$ cat src/rtl/hazard_ctrl_pkg.sv
// Shared encodings for the hazard controller: Tnew/Tuse codes, forward-mux
// select codes, pipeline stage state records and operand Tuse encoders.
package hazard_ctrl_pkg;

  localparam logic [1:0] T_PC      = 2'd0;
  localparam logic [1:0] T_ALU     = 2'd1;
  localparam logic [1:0] T_DM      = 2'd2;
  localparam logic [1:0] TUSE_NONE = 2'd3;

  localparam logic [1:0] FWD_RF = 2'd0;
  localparam logic [1:0] FWD_E  = 2'd1;
  localparam logic [1:0] FWD_M  = 2'd2;
  localparam logic [1:0] FWD_W  = 2'd3;

  typedef struct packed {
    logic [4:0] a3;
    logic [1:0] tnew;
    logic [4:0] rs;
    logic [4:0] rt;
  } e_stage_t;

  typedef struct packed {
    logic [4:0] a3;
    logic [1:0] tnew;
    logic [4:0] rt;
  } m_stage_t;

  // Earliest stage in which rs is consumed; several flags set -> smallest wins.
  function automatic logic [1:0] tuse_rs_enc(input logic u0, input logic u1);
    if (u0)      return 2'd0;
    else if (u1) return 2'd1;
    else         return TUSE_NONE;
  endfunction

  // Earliest stage in which rt is consumed; several flags set -> smallest wins.
  function automatic logic [1:0] tuse_rt_enc(input logic u0, input logic u1, input logic u2);
    if (u0)      return 2'd0;
    else if (u1) return 2'd1;
    else if (u2) return 2'd2;
    else         return TUSE_NONE;
  endfunction

endpackage

$ cat src/rtl/hazard_fwd_sel.sv
// Per-operand hazard resolver. Slot 0 is the youngest producer, slot 2 the
// oldest. The youngest producer whose destination matches the operand decides
// both the stall term and the select; a matching producer that is not ready
// never lets an older one through. Unused slots are tied to a3 = 0.
module hazard_fwd_sel
  import hazard_ctrl_pkg::*;
#(
  parameter logic [1:0] SEL_0 = FWD_E,
  parameter logic [1:0] SEL_1 = FWD_M,
  parameter logic [1:0] SEL_2 = FWD_W
) (
  input  logic [4:0] operand,
  input  logic [1:0] tuse,
  input  logic [4:0] a3_0,
  input  logic [1:0] tnew_0,
  input  logic [4:0] a3_1,
  input  logic [1:0] tnew_1,
  input  logic [4:0] a3_2,
  input  logic [1:0] tnew_2,
  output logic       stall_term,
  output logic [1:0] sel
);

  logic live;
  logic hit_0;
  logic hit_1;
  logic hit_2;

  // Register 0 is never a real dependency.
  assign live  = (operand != 5'd0);
  assign hit_0 = live && (operand == a3_0);
  assign hit_1 = live && (operand == a3_1);
  assign hit_2 = live && (operand == a3_2);

  // Youngest matching producer governs stall and forwarding.
  always_comb begin
    stall_term = 1'b0;
    sel        = FWD_RF;
    if (hit_0) begin
      stall_term = (tnew_0 > tuse);
      if (tnew_0 == T_PC) sel = SEL_0;
    end else if (hit_1) begin
      stall_term = (tnew_1 > tuse);
      if (tnew_1 == T_PC) sel = SEL_1;
    end else if (hit_2) begin
      stall_term = (tnew_2 > tuse);
      if (tnew_2 == T_PC) sel = SEL_2;
    end
  end

endmodule

$ cat src/rtl/hazard_ctrl.sv
// Pipeline hazard controller for the 5-stage core: tracks destination and
// remaining Tnew of instructions in E, M and W, raises the D-stage stall and
// drives the D, E and M forward-mux selects.
module hazard_ctrl
  import hazard_ctrl_pkg::*;
#(
  parameter int STALL_CNT_W = 32
) (
  input  logic                   clk,
  input  logic                   reset,
  input  logic [4:0]             rs_d,
  input  logic [4:0]             rt_d,
  input  logic                   tuse_rs0,
  input  logic                   tuse_rs1,
  input  logic                   tuse_rt0,
  input  logic                   tuse_rt1,
  input  logic                   tuse_rt2,
  input  logic [1:0]             tnew_d,
  input  logic [4:0]             a3_d,
  output logic                   stall,
  output logic [1:0]             fwd_rs_d,
  output logic [1:0]             fwd_rt_d,
  output logic [1:0]             fwd_rs_e,
  output logic [1:0]             fwd_rt_e,
  output logic [1:0]             fwd_rt_m,
  output logic [STALL_CNT_W-1:0] stall_cnt
);

  // Remaining Tnew after one more stage; a ready result stays ready.
  function automatic logic [1:0] sat_dec(input logic [1:0] t);
    case (t)
      T_DM:    return T_ALU;
      T_ALU:   return T_PC;
      default: return T_PC;
    endcase
  endfunction

  // Stall-cycle counter step that sticks at all-ones.
  function automatic logic [STALL_CNT_W-1:0] sat_inc(input logic [STALL_CNT_W-1:0] c);
    if (&c) return c;
    else    return c + {{(STALL_CNT_W-1){1'b0}}, 1'b1};
  endfunction

  e_stage_t   e_st;
  m_stage_t   m_st;
  logic [4:0] a3_w;

  logic [1:0] tuse_rs;
  logic [1:0] tuse_rt;
  logic       stall_rs;
  logic       stall_rt;
  logic       unused_stall_rs_e;
  logic       unused_stall_rt_e;
  logic       unused_stall_rt_m;

  assign tuse_rs = tuse_rs_enc(tuse_rs0, tuse_rs1);
  assign tuse_rt = tuse_rt_enc(tuse_rt0, tuse_rt1, tuse_rt2);

  // D-stage operands: producers in E, M, W.
  hazard_fwd_sel #(.SEL_0(FWD_E), .SEL_1(FWD_M), .SEL_2(FWD_W)) u_rs_d (
    .operand(rs_d), .tuse(tuse_rs),
    .a3_0(e_st.a3), .tnew_0(e_st.tnew),
    .a3_1(m_st.a3), .tnew_1(m_st.tnew),
    .a3_2(a3_w),    .tnew_2(T_PC),
    .stall_term(stall_rs), .sel(fwd_rs_d)
  );

  hazard_fwd_sel #(.SEL_0(FWD_E), .SEL_1(FWD_M), .SEL_2(FWD_W)) u_rt_d (
    .operand(rt_d), .tuse(tuse_rt),
    .a3_0(e_st.a3), .tnew_0(e_st.tnew),
    .a3_1(m_st.a3), .tnew_1(m_st.tnew),
    .a3_2(a3_w),    .tnew_2(T_PC),
    .stall_term(stall_rt), .sel(fwd_rt_d)
  );

  // E-stage operands: producers in M, W. Their stall terms are constant zero.
  hazard_fwd_sel #(.SEL_0(FWD_M), .SEL_1(FWD_W), .SEL_2(FWD_RF)) u_rs_e (
    .operand(e_st.rs), .tuse(TUSE_NONE),
    .a3_0(m_st.a3), .tnew_0(m_st.tnew),
    .a3_1(a3_w),    .tnew_1(T_PC),
    .a3_2(5'd0),    .tnew_2(T_PC),
    .stall_term(unused_stall_rs_e), .sel(fwd_rs_e)
  );

  hazard_fwd_sel #(.SEL_0(FWD_M), .SEL_1(FWD_W), .SEL_2(FWD_RF)) u_rt_e (
    .operand(e_st.rt), .tuse(TUSE_NONE),
    .a3_0(m_st.a3), .tnew_0(m_st.tnew),
    .a3_1(a3_w),    .tnew_1(T_PC),
    .a3_2(5'd0),    .tnew_2(T_PC),
    .stall_term(unused_stall_rt_e), .sel(fwd_rt_e)
  );

  // M-stage store data: producer in W only.
  hazard_fwd_sel #(.SEL_0(FWD_W), .SEL_1(FWD_RF), .SEL_2(FWD_RF)) u_rt_m (
    .operand(m_st.rt), .tuse(TUSE_NONE),
    .a3_0(a3_w), .tnew_0(T_PC),
    .a3_1(5'd0), .tnew_1(T_PC),
    .a3_2(5'd0), .tnew_2(T_PC),
    .stall_term(unused_stall_rt_m), .sel(fwd_rt_m)
  );

  assign stall = stall_rs | stall_rt;

  // ---- D -> E -> M -> W boundary: advance stage state, bubble E on stall ----
  always_ff @(posedge clk or posedge reset) begin
    if (reset) begin
      e_st      <= '0;
      m_st      <= '0;
      a3_w      <= 5'd0;
      stall_cnt <= '0;
    end else begin
      if (stall) begin
        e_st      <= '0;
        stall_cnt <= sat_inc(stall_cnt);
      end else begin
        e_st <= '{a3: a3_d, tnew: tnew_d, rs: rs_d, rt: rt_d};
      end
      m_st <= '{a3: e_st.a3, tnew: sat_dec(e_st.tnew), rt: e_st.rt};
      a3_w <= m_st.a3;
    end
  end

endmodule

$ cat config.mk
export PLATFORM = ihp-sg13g2
export DESIGN_NAME = hazard_ctrl
export DESIGN_NICKNAME = d
export VERILOG_FILES = /design/src/rtl/hazard_ctrl_pkg.sv /design/src/rtl/hazard_fwd_sel.sv /design/src/rtl/hazard_ctrl.sv
export SDC_FILE = /design/constraint.sdc
export NUM_CORES = 1
export LEC_CHECK = 0
export ABC_CLOCK_PERIOD_IN_PS = 3480
export BUFFER_PORTS_ARGS = -buffer_cell sg13g2_buf_2
export CORE_UTILIZATION = 55
export CTS_CLUSTER_DIAMETER = 50
export CTS_CLUSTER_SIZE = 5
export DETAILED_ROUTE_END_ITERATION = 16
export GPL_TIMING_DRIVEN = 0
export PLACE_DENSITY = 0.81
export SLEW_MARGIN = 20
export SYNTH_ARGS = -nofsm -noshare
export SYNTH_HDL_FRONTEND = slang
export SYNTH_SLANG_ARGS = --single-unit
export TNS_END_PERCENT = 100
$ cat constraint.sdc
create_clock -name clk -period 3.48 [get_ports clk]
set_input_delay 0.522 -clock clk [delete_from_list [all_inputs] [get_ports clk]]
set_output_delay 0.522 -clock clk [all_outputs]
set_load 0.01 [all_outputs]
* Word level (Yosys, flattened, before mapping)
Index checks and enable logic that the tools add are counted.
** Word-level totals
- Register bits :: 66
- Bits in latches :: 0
- Bits in writable memories :: 0
- Memory bits (read-only) :: 0
- Bits of input ports :: 24
- Memories :: 0
** Operators by class
- Add/subtract/negate cells :: 1
- Multiply operators :: 0
- Div/mod/pow operators :: 0
- Magnitude comparators :: 6
- Equality and inequality tests :: 12
- Shift-type cells :: 0
- Muxes and demuxes :: 26
- Bitwise gates (word level) :: 2
- Reductions and logical operators :: 20
** Operators with widths (number)
- $eq 5x5->1 :: 11
- $add 32x1->32 const B :: 1
- $mux 2 :: 16
- $reduce_and 32->1 :: 1
- $reduce_bool 5->1 :: 5
- $mux 17 :: 1
- $logic_and 1x1->1 :: 11
- $mux 1 :: 9
- $gt 2x2->1 :: 4
- $gt 1x2->1 const A :: 2
- $logic_not 2->1 :: 2
- $eq 2x2->1 const B :: 1
- $reduce_and 2->1 :: 1
- $not 1->1 :: 1
- $or 1x1->1 :: 1

* Depth between registers and ports, before layout
Gate-level depths: netlist (run 1).
- Depth in word-level cells :: 9
- Gate-level depth with buffers :: 9

* Cells and area by module
A second synthesis (run 1) with hierarchy kept.
** Second synthesis, totals
- Cell total of the unflattened synthesis :: 429
- Area total of the unflattened synthesis :: 7206.3 um^2
** Modules (own cells, without submodules)
- hazard_ctrl :: instances 1, cells each 211, area an instance 4672.0 um^2, sequential area each 3184.3 um^2
- hazard_fwd_sel (u_rs_d ...) :: instances 2, cells each 46, area an instance 527.9 um^2, sequential area each 0.0 um^2
- hazard_fwd_sel (u_rs_e ...) :: instances 2, cells each 42, area an instance 493.4 um^2, sequential area each 0.0 um^2
- hazard_fwd_sel (u_rt_m) :: instances 1, cells each 42, area an instance 491.7 um^2, sequential area each 0.0 um^2

* Least setup slack after synthesis (run 1)
OpenSTA, ideal clock, no wires.
- Path type :: input-to-output
- Start :: input rt_d[3]
- End :: output stall
- Arrival :: 1.301 ns
- Data required time :: 2.958 ns
- Slack :: 1.657 ns
- Cell stages on the path :: 6
- Path buffers :: 0
- Cells stage by stage :: xor2_1 > nor3_1 > nand4_1 > mux2_1 > nor2_1 > inv_1
** On the way
- Word-level cells in the longest chain between the ends :: 6
- Elaborated cells on any way between the ends :: 11
- Those cells by class :: eq/ne (3); mux (3); bitwise (1); reduce/logical (4)
** Ends and longest elaborated chain
- start: declaration :: RTL line hazard_ctrl.sv:12 : input logic [4:0] rt_d,
- $eq 5x5->1 / $reduce_bool 5->1 (equally long branches) :: RTL line hazard_fwd_sel.sv:33, hazard_fwd_sel.sv:30
- $logic_and 1x1->1 :: RTL line hazard_fwd_sel.sv:33 : assign hit_2 = live && (operand == a3_2);
- $mux 1 :: RTL line hazard_fwd_sel.sv:45 : end else if (hit_2) begin
- $mux 1 :: RTL line hazard_fwd_sel.sv:42 : end else if (hit_1) begin
- $mux 1 (*) :: RTL line hazard_fwd_sel.sv:39 : if (hit_0) begin
- $or 1x1->1 (*) :: RTL line hazard_ctrl.sv:102 : assign stall = stall_rs | stall_rt;
- end: declaration :: RTL line hazard_ctrl.sv:20 : output logic stall,
Mark *: on every way between the ends. The rest lies on a longest branch, timed or not.

* Worst setup path in the final report (run 1)
- Start :: input rs_d[4]
- End :: output stall
** On the way
- Word-level cells in the longest chain between the ends :: 6
- Elaborated cells on any way between the ends :: 11
- Those cells by class :: eq/ne (3); mux (3); bitwise (1); reduce/logical (4)
** Ends and longest elaborated chain
- start: declaration :: RTL line hazard_ctrl.sv:11 : input logic [4:0] rs_d,
- $eq 5x5->1 / $reduce_bool 5->1 (equally long branches) :: RTL line hazard_fwd_sel.sv:33, hazard_fwd_sel.sv:30
- $logic_and 1x1->1 :: RTL line hazard_fwd_sel.sv:33
- $mux 1 :: RTL line hazard_fwd_sel.sv:45
- $mux 1 :: RTL line hazard_fwd_sel.sv:42
- $mux 1 (*) :: RTL line hazard_fwd_sel.sv:39
- $or 1x1->1 (*) :: RTL line hazard_ctrl.sv:102
Marked as above.

==> qor.yml, run 1 <==
outcome:
  status: "finished, violations left"
  failed_checks: "fanout limit"
floorplan:
  placementRows: 27
  core_mm2: 0.01073
  die_area_mm2: 0.01982
  initial_utilization_pct: 57.37
  taps: 0
  io-pin-count: 67
  die_h_um: 140.8
  die_x_um: 140.8
logic_synthesis:
  netlist_instances: 339
  ys_ff_latch: 65
  synth_warnings: 1
  syn_nets: 363
  postSynthAreaPerCell_um2: 18.15
  yosysUniqueCellTypes: 32
  syn_area_mm2: 0.006154
  seq_area_frac_synth_pct: 51.74
timing:
  fin_crit_ns: 2.275
  drv_fanout: 1
  maxSlewViolCount: 0
  worst_pin_slew_ns: 0.3122
  final.setup_skew_ns: 0.004158
  max_freq_mhz: 439.6
  grt_setup_unrepaired: "no"
  hold_viol: 0
  maxSlewHeadroom_pct: 87.55
  timing.hold.ws_ns: 0.2393
  setup_viol: 0
  finalSetupTns_ns: 0
  min_period_over_period_pct: 65.37
place:
  dp.cells: 421
  place_area_mm2: 0.006869
  dp_hpwl_um: 9038
  place_congestion: 0.5305
  io_buffers: 66
worst_hold_path:
  worstHoldStart: "e_st[12]"
  hp-class: "reg2reg"
  hold_depth: 0
  worst_hold_path.endpoint: "m_st[7]"
setup_path:
  path_max_fanout: 6
  critPathMaxStageDelay_ns: 0.27
  crit_family: "simple AND/OR/NAND/NOR gates"
  endpoint_kind: "primary output"
  required_ns: 2.96
  regToRegEndpoint: "stall_cnt[27]"
  cp-start-kind: "input pin"
  slowest_stage: "a221oi_1"
  path_common_cell: "buf_2"
  cp_num_buf_inv: 3
  critPathArrivalTime_ns: 1.75
  crit_chain: "buf_2, xor2_1, nor3_1, nand2b_1, a221oi_1, nor2_1, inv_1, buf_2"
  crit-reg2reg-launch: "stall_cnt[0]"
  crit_type: "in2out"
  r2r_slack_ns: 1.56
  rr_worst_depth: 8
grt:
  grt_pass1_wl_um: 18810
  antenna_found_initial: 0
  track_usage_pct: 8.522
  grt_max_degree: 17
  grt_pass1_vias: 2768
  grt_remaining_overflow: 0
cts:
  cts_max_level: 4
  cts-root-buf: "buf_4"
  cts_resized: 0
  clockBufferDepth: 2
  ctsHoldBuffers: 0
  cts_buffers: 17
  cts_sinks: 65
  clk_pin_slew_worst_paths_ns: 0.03
  cts_setup_buffers: 0
  clk_latency_ns: 0.33
  cts_tree: "done"
power_and_ir_drop:
  p_leak_nw: 256.8
  power_density_mw_per_mm2: 258.5
  peakVddDrop_uv: 1577
detailed_routing:
  num_vias: 2662
  wl_per_cell_um: 25.78
  routed_wl_um: 11680
  vias_per_cell: 5.876
  drc: 0
  drtIter0Drc: 163
  dr.pass1.iters: 4
  ant_nets: 0
job:
  maxCapViolCount: 0
layout:
  drive_gt1_share_pct: 21.63
  mostFrequentLayoutCell: "buf_2"
  finalInstanceArea_mm2: 0.007343
  final_cell_mix: "buf_2, dfrbpq_1, xor2_1"
  fin_cells: 453
  nets: 464
  synthToLayoutAreaGrowth_pct: 19.31
  fin_util_pct: 68.44
  diodes: 0
==> area by class of cell <==
| cell class | count | area, µm² |
|---|---|---|
| fill | 508 | 3386 |
| sequential | 65 | 3184 |
| multi-input combinational | 244 | 2776 |
| timing repair buffer | 82 | 714.9 |
| clock buffer | 17 | 391.9 |
| inverter | 21 | 114.3 |
| clock inverter | 15 | 81.65 |
| buffer | 9 | 79.83 |
==> power breakdown <==
| part | switching (mW) | internal, mW |
|---|---|---|
| logic | 0.101 | 0.0972 |
| clock network | 0.221 | 0.359 |
| registers | 0.0501 | 1.07 |
| total | 0.373 | 1.52 |
==> synthesized netlist by cell type <==
cell type | number | share of area [%]
a21o_1 | 1 | 0.21
a21oi_1 | 7 | 1.0
a221oi_1 | 2 | 0.47
a22oi_1 | 2 | 0.35
and2_1 | 19 | 2.8
and3_1 | 1 | 0.21
and4_1 | 4 | 0.94
and4_2 | 1 | 0.27
buf_1 | 4 | 0.47
buf_2 | 4 | 0.59
buf_4 | 1 | 0.24
dfrbpq_1 | 65 | 52
inv_1 | 21 | 1.9
mux2_1 | 3 | 0.88
nand2_1 | 21 | 2.5
nand2_2 | 1 | 0.18
nand2b_1 | 6 | 0.88
nand3_1 | 7 | 1.0
nand4_1 | 12 | 2.1
nor2_1 | 20 | 2.4
nor2_2 | 1 | 0.18
nor2b_1 | 7 | 1.0
nor3_1 | 23 | 3.4
nor4_1 | 9 | 1.6
nor4_2 | 6 | 2.1
o21ai_1 | 8 | 1.2
or2_1 | 2 | 0.29
or3_1 | 1 | 0.21
or4_1 | 1 | 0.24
or4_2 | 1 | 0.27
xnor2_1 | 29 | 6.8
xor2_1 | 49 | 12
==> stage by stage <==
step / worst slack [ns] / total power, mW
after detailed placement: 1.190 / 1.326
after global routing: 1.104 / 1.968
after global placement: 1.184 / 1.313
after CTS: 1.235 / 1.904
final: 1.205 / 1.898
after floorplan: 1.613 / 1.239
==> logic make-up after synthesis <==
group | after synthesis | synth area share [%]
muxes | 3 | 0.8844
buffers and inverters | 30 | 3.155
xor gates and xnor gates | 78 | 18.40
DFF | 65 | 51.74
and+or+nand+nor | 143 | 22.58
AOI/OAI and AO/OA | 20 | 3.242
==> worst max path at each step <==
stage | startpoint | end | slack, ns | depth (start not counted)
final | rs_d[4] | stall | 1.21 | 8
after global routing | rs_d[4] | stall | 1.10 | 8
after CTS | rs_d[4] | stall | 1.23 | 8
after detailed placement | rt_d[3] | e_st[15] | 1.19 | 11
after global placement | reset | e_st[15] | 1.18 | 2
after floorplan | reset | a3_w[0] | 1.61 | 1
==> per-layer routing <==
| metal | global-route usage (%) | vias up | wire, µm |
|---|---|---|---|
| Metal3 | 12.79 | 66 | 4750 |
| Metal5 | 0 | - | 0 |
| Metal2 | 22.43 | 1186 | 6570 |
| Metal1 | - | 1410 | - |
| Metal4 | 0 | 0 | 359 |
==> flip-flops by register name (all words and copies together) (netlist names) <==
name / count
a3_w: 5
e_st: 17
m_st: 11
stall_cnt: 32
Power figures use the tool's default switching activity.
==> run 2, diff against run 1 <==
- ABC_CLOCK_PERIOD_IN_PS: 3480 -> 1840
- CORE_UTILIZATION: 55 -> 51
- PLACE_DENSITY: 0.81 -> 0.79
- clock period: 3.48 -> 1.84 ns (I/O delays scaled with it)
==> qor.yml, run 2 (synthesis gave the netlist of run 1 again) <==
outcome:
  status: "finished, violations left"
  failed_checks: "fanout limit"
grt:
  antenna_found_initial: 0
  grt_pass1_vias: 2801
  grt_remaining_overflow: 0
  grt_pass1_wl_um: 18990
  track_usage_pct: 8.053
  grt_max_degree: 17
setup_path:
  crit_type: "reg2out"
  endpoint_kind: "primary output"
  critPathArrivalTime_ns: 1.51
  rr_worst_depth: 12
  path_max_fanout: 6
  cp-start-kind: "register"
  required_ns: 1.56
detailed_routing:
  metal4_length_um: 377
  drtIter0Drc: 240
  wl_per_cell_um: 25.95
  ant_nets: 0
  vias_per_cell: 6.088
  dr.pass1.iters: 4
  routed_wl_um: 12040
  drc: 0
  drt-metal2-wl_um: 6871
  num_vias: 2825
  wl_metal3_um: 4792
floorplan:
  io-pin-count: 67
  taps: 0
  die_area_mm2: 0.02098
  core_mm2: 0.01158
  initial_utilization_pct: 53.13
  placementRows: 28
  die_h_um: 144.9
  die_x_um: 144.9
layout:
  nets: 475
  final_cell_mix: "buf_2, dfrbpq_1, xor2_1"
  synthToLayoutAreaGrowth_pct: 21.70
  diodes: 0
  reg_top3: "stall_cnt: 32 flops, e_st: 17 flops, m_st: 11 flops"
  drive_gt1_share_pct: 24.57
  fin_util_pct: 64.66
  fin_cells: 464
  largest_reg_flops: 32
  largest-register: "stall_cnt"
  mostFrequentLayoutCell: "buf_2"
power_and_ir_drop:
  p_leak_nw: 304.2
  power_density_mw_per_mm2: 482.6
  peakVddDrop_uv: 5379
timing:
  max_freq_mhz: 560.4
  final.setup_skew_ns: 0.005951
  worst_pin_slew_ns: 0.2475
  min_period_over_period_pct: 96.99
  hold_viol: 0
  setup_viol: 0
  drv_fanout: 1
  maxSlewViolCount: 0
  maxSlewHeadroom_pct: 90.13
  fin_crit_ns: 1.785
cts:
  cts_sinks: 65
  clockBufferDepth: 2
  cts-root-buf: "buf_4"
  cts_buffers: 17
  cts_max_level: 4
  clk_pin_slew_worst_paths_ns: 0.03
  cts_tree: "done"
  clk_latency_ns: 0.34
job:
  maxCapViolCount: 0
place:
  place_congestion: 0.5015
  dp_hpwl_um: 9073
  dp.cells: 421
  io_buffers: 66
worst_hold_path:
  hp-class: "in2reg"
  hold_depth: 2
[run 2: changes by cell type in the layout (fill, tap and decap cells not counted), moves of 2 or more]
cell and change:
nor3_1 -4, dfrbpq_2 +4, buf_1 +5, dfrbpq_1 -4, buf_2 +4, buf_4 +2, nor3_2 +4
[run 2: power breakdown]
| group | switching (mW) | total [mW] | internal, mW |
|---|---|---|---|
| combinational | 0.200 | 0.394 | 0.193 |
| sequential | 0.0963 | 2.12 | 2.02 |
| clock | 0.421 | 1.10 | 0.679 |
| total | 0.718 | 3.61 | 2.90 |
[run 2: timing repair]
action,in CTS,in global routing
resized for setup,5,12
endpoints found under the setup margin,26,27
setup buffers,4,7
hold buffers,0,0
pin swaps,3,6
[run 2: critical path: stages, from the launching register on]
cell      delay, ns
dfrbpq_1       0.21
xor2_1         0.13
nor3_2         0.15
mux2_1         0.19
a221oi_1       0.16
buf_2          0.14
nor2_2         0.07
inv_4          0.05
buf_2          0.09
[run 2: worst paths after layout]
check	startpoint	endpoint	slack, ns
setup / recovery	e_st[13]	stall	0.06
hold / removal	a3_d[3]	e_st[15]	0.08
setup reg to reg	e_st[13]	stall_cnt[16]	0.06
hold reg to reg	e_st[12]	m_st[7]	0.25
max in group asynchronous	reset	stall_cnt[21]	1.15
min in group asynchronous	reset	stall_cnt[7]	0.36
[run 2: layout make-up]
cell class,instances,area (µm²)
Multi-Input combinational cell,244,2809
Clock inverter,15,81.65
Buffer,9,85.28
Timing Repair Buffer,93,811.0
Fill cell,576,4093
Clock buffer,17,391.9
Inverter,21,119.8
Sequential cell,65,3192
[run 2: stage by stage]
| step | area [µm²] | setup TNS, ns | hold slack, ns | power, mW | setup slack, ns |
|---|---|---|---|---|---|
| 6_report | 7490 | 0 | 0.08381 | 3.615 | 0.05542 |
| 3_5_place_dp | 6869 | -3.998 | 0.2399 | 2.509 | -0.2443 |
| 4_1_cts | 7394 | -0.007222 | 0.08105 | 3.609 | -0.007222 |
| 3_3_place_gp | 6753 | -11.75 | 0.2322 | 2.483 | -0.1995 |
| 2_1_floorplan | 6154 | 0 | 0.2193 | 2.344 | 0.2185 |
| 5_1_grt | 7490 | -0.2430 | 0.04711 | 3.754 | -0.04276 |
[run 2: routing by layer]
metal,track usage [%],vias to the layer above,part of all wire (%)
Metal1,-,1433,-
Metal3,11.04,90,40
Metal5,0,-,0
Metal2,22.65,1302,57
Metal4,0,0,3.1
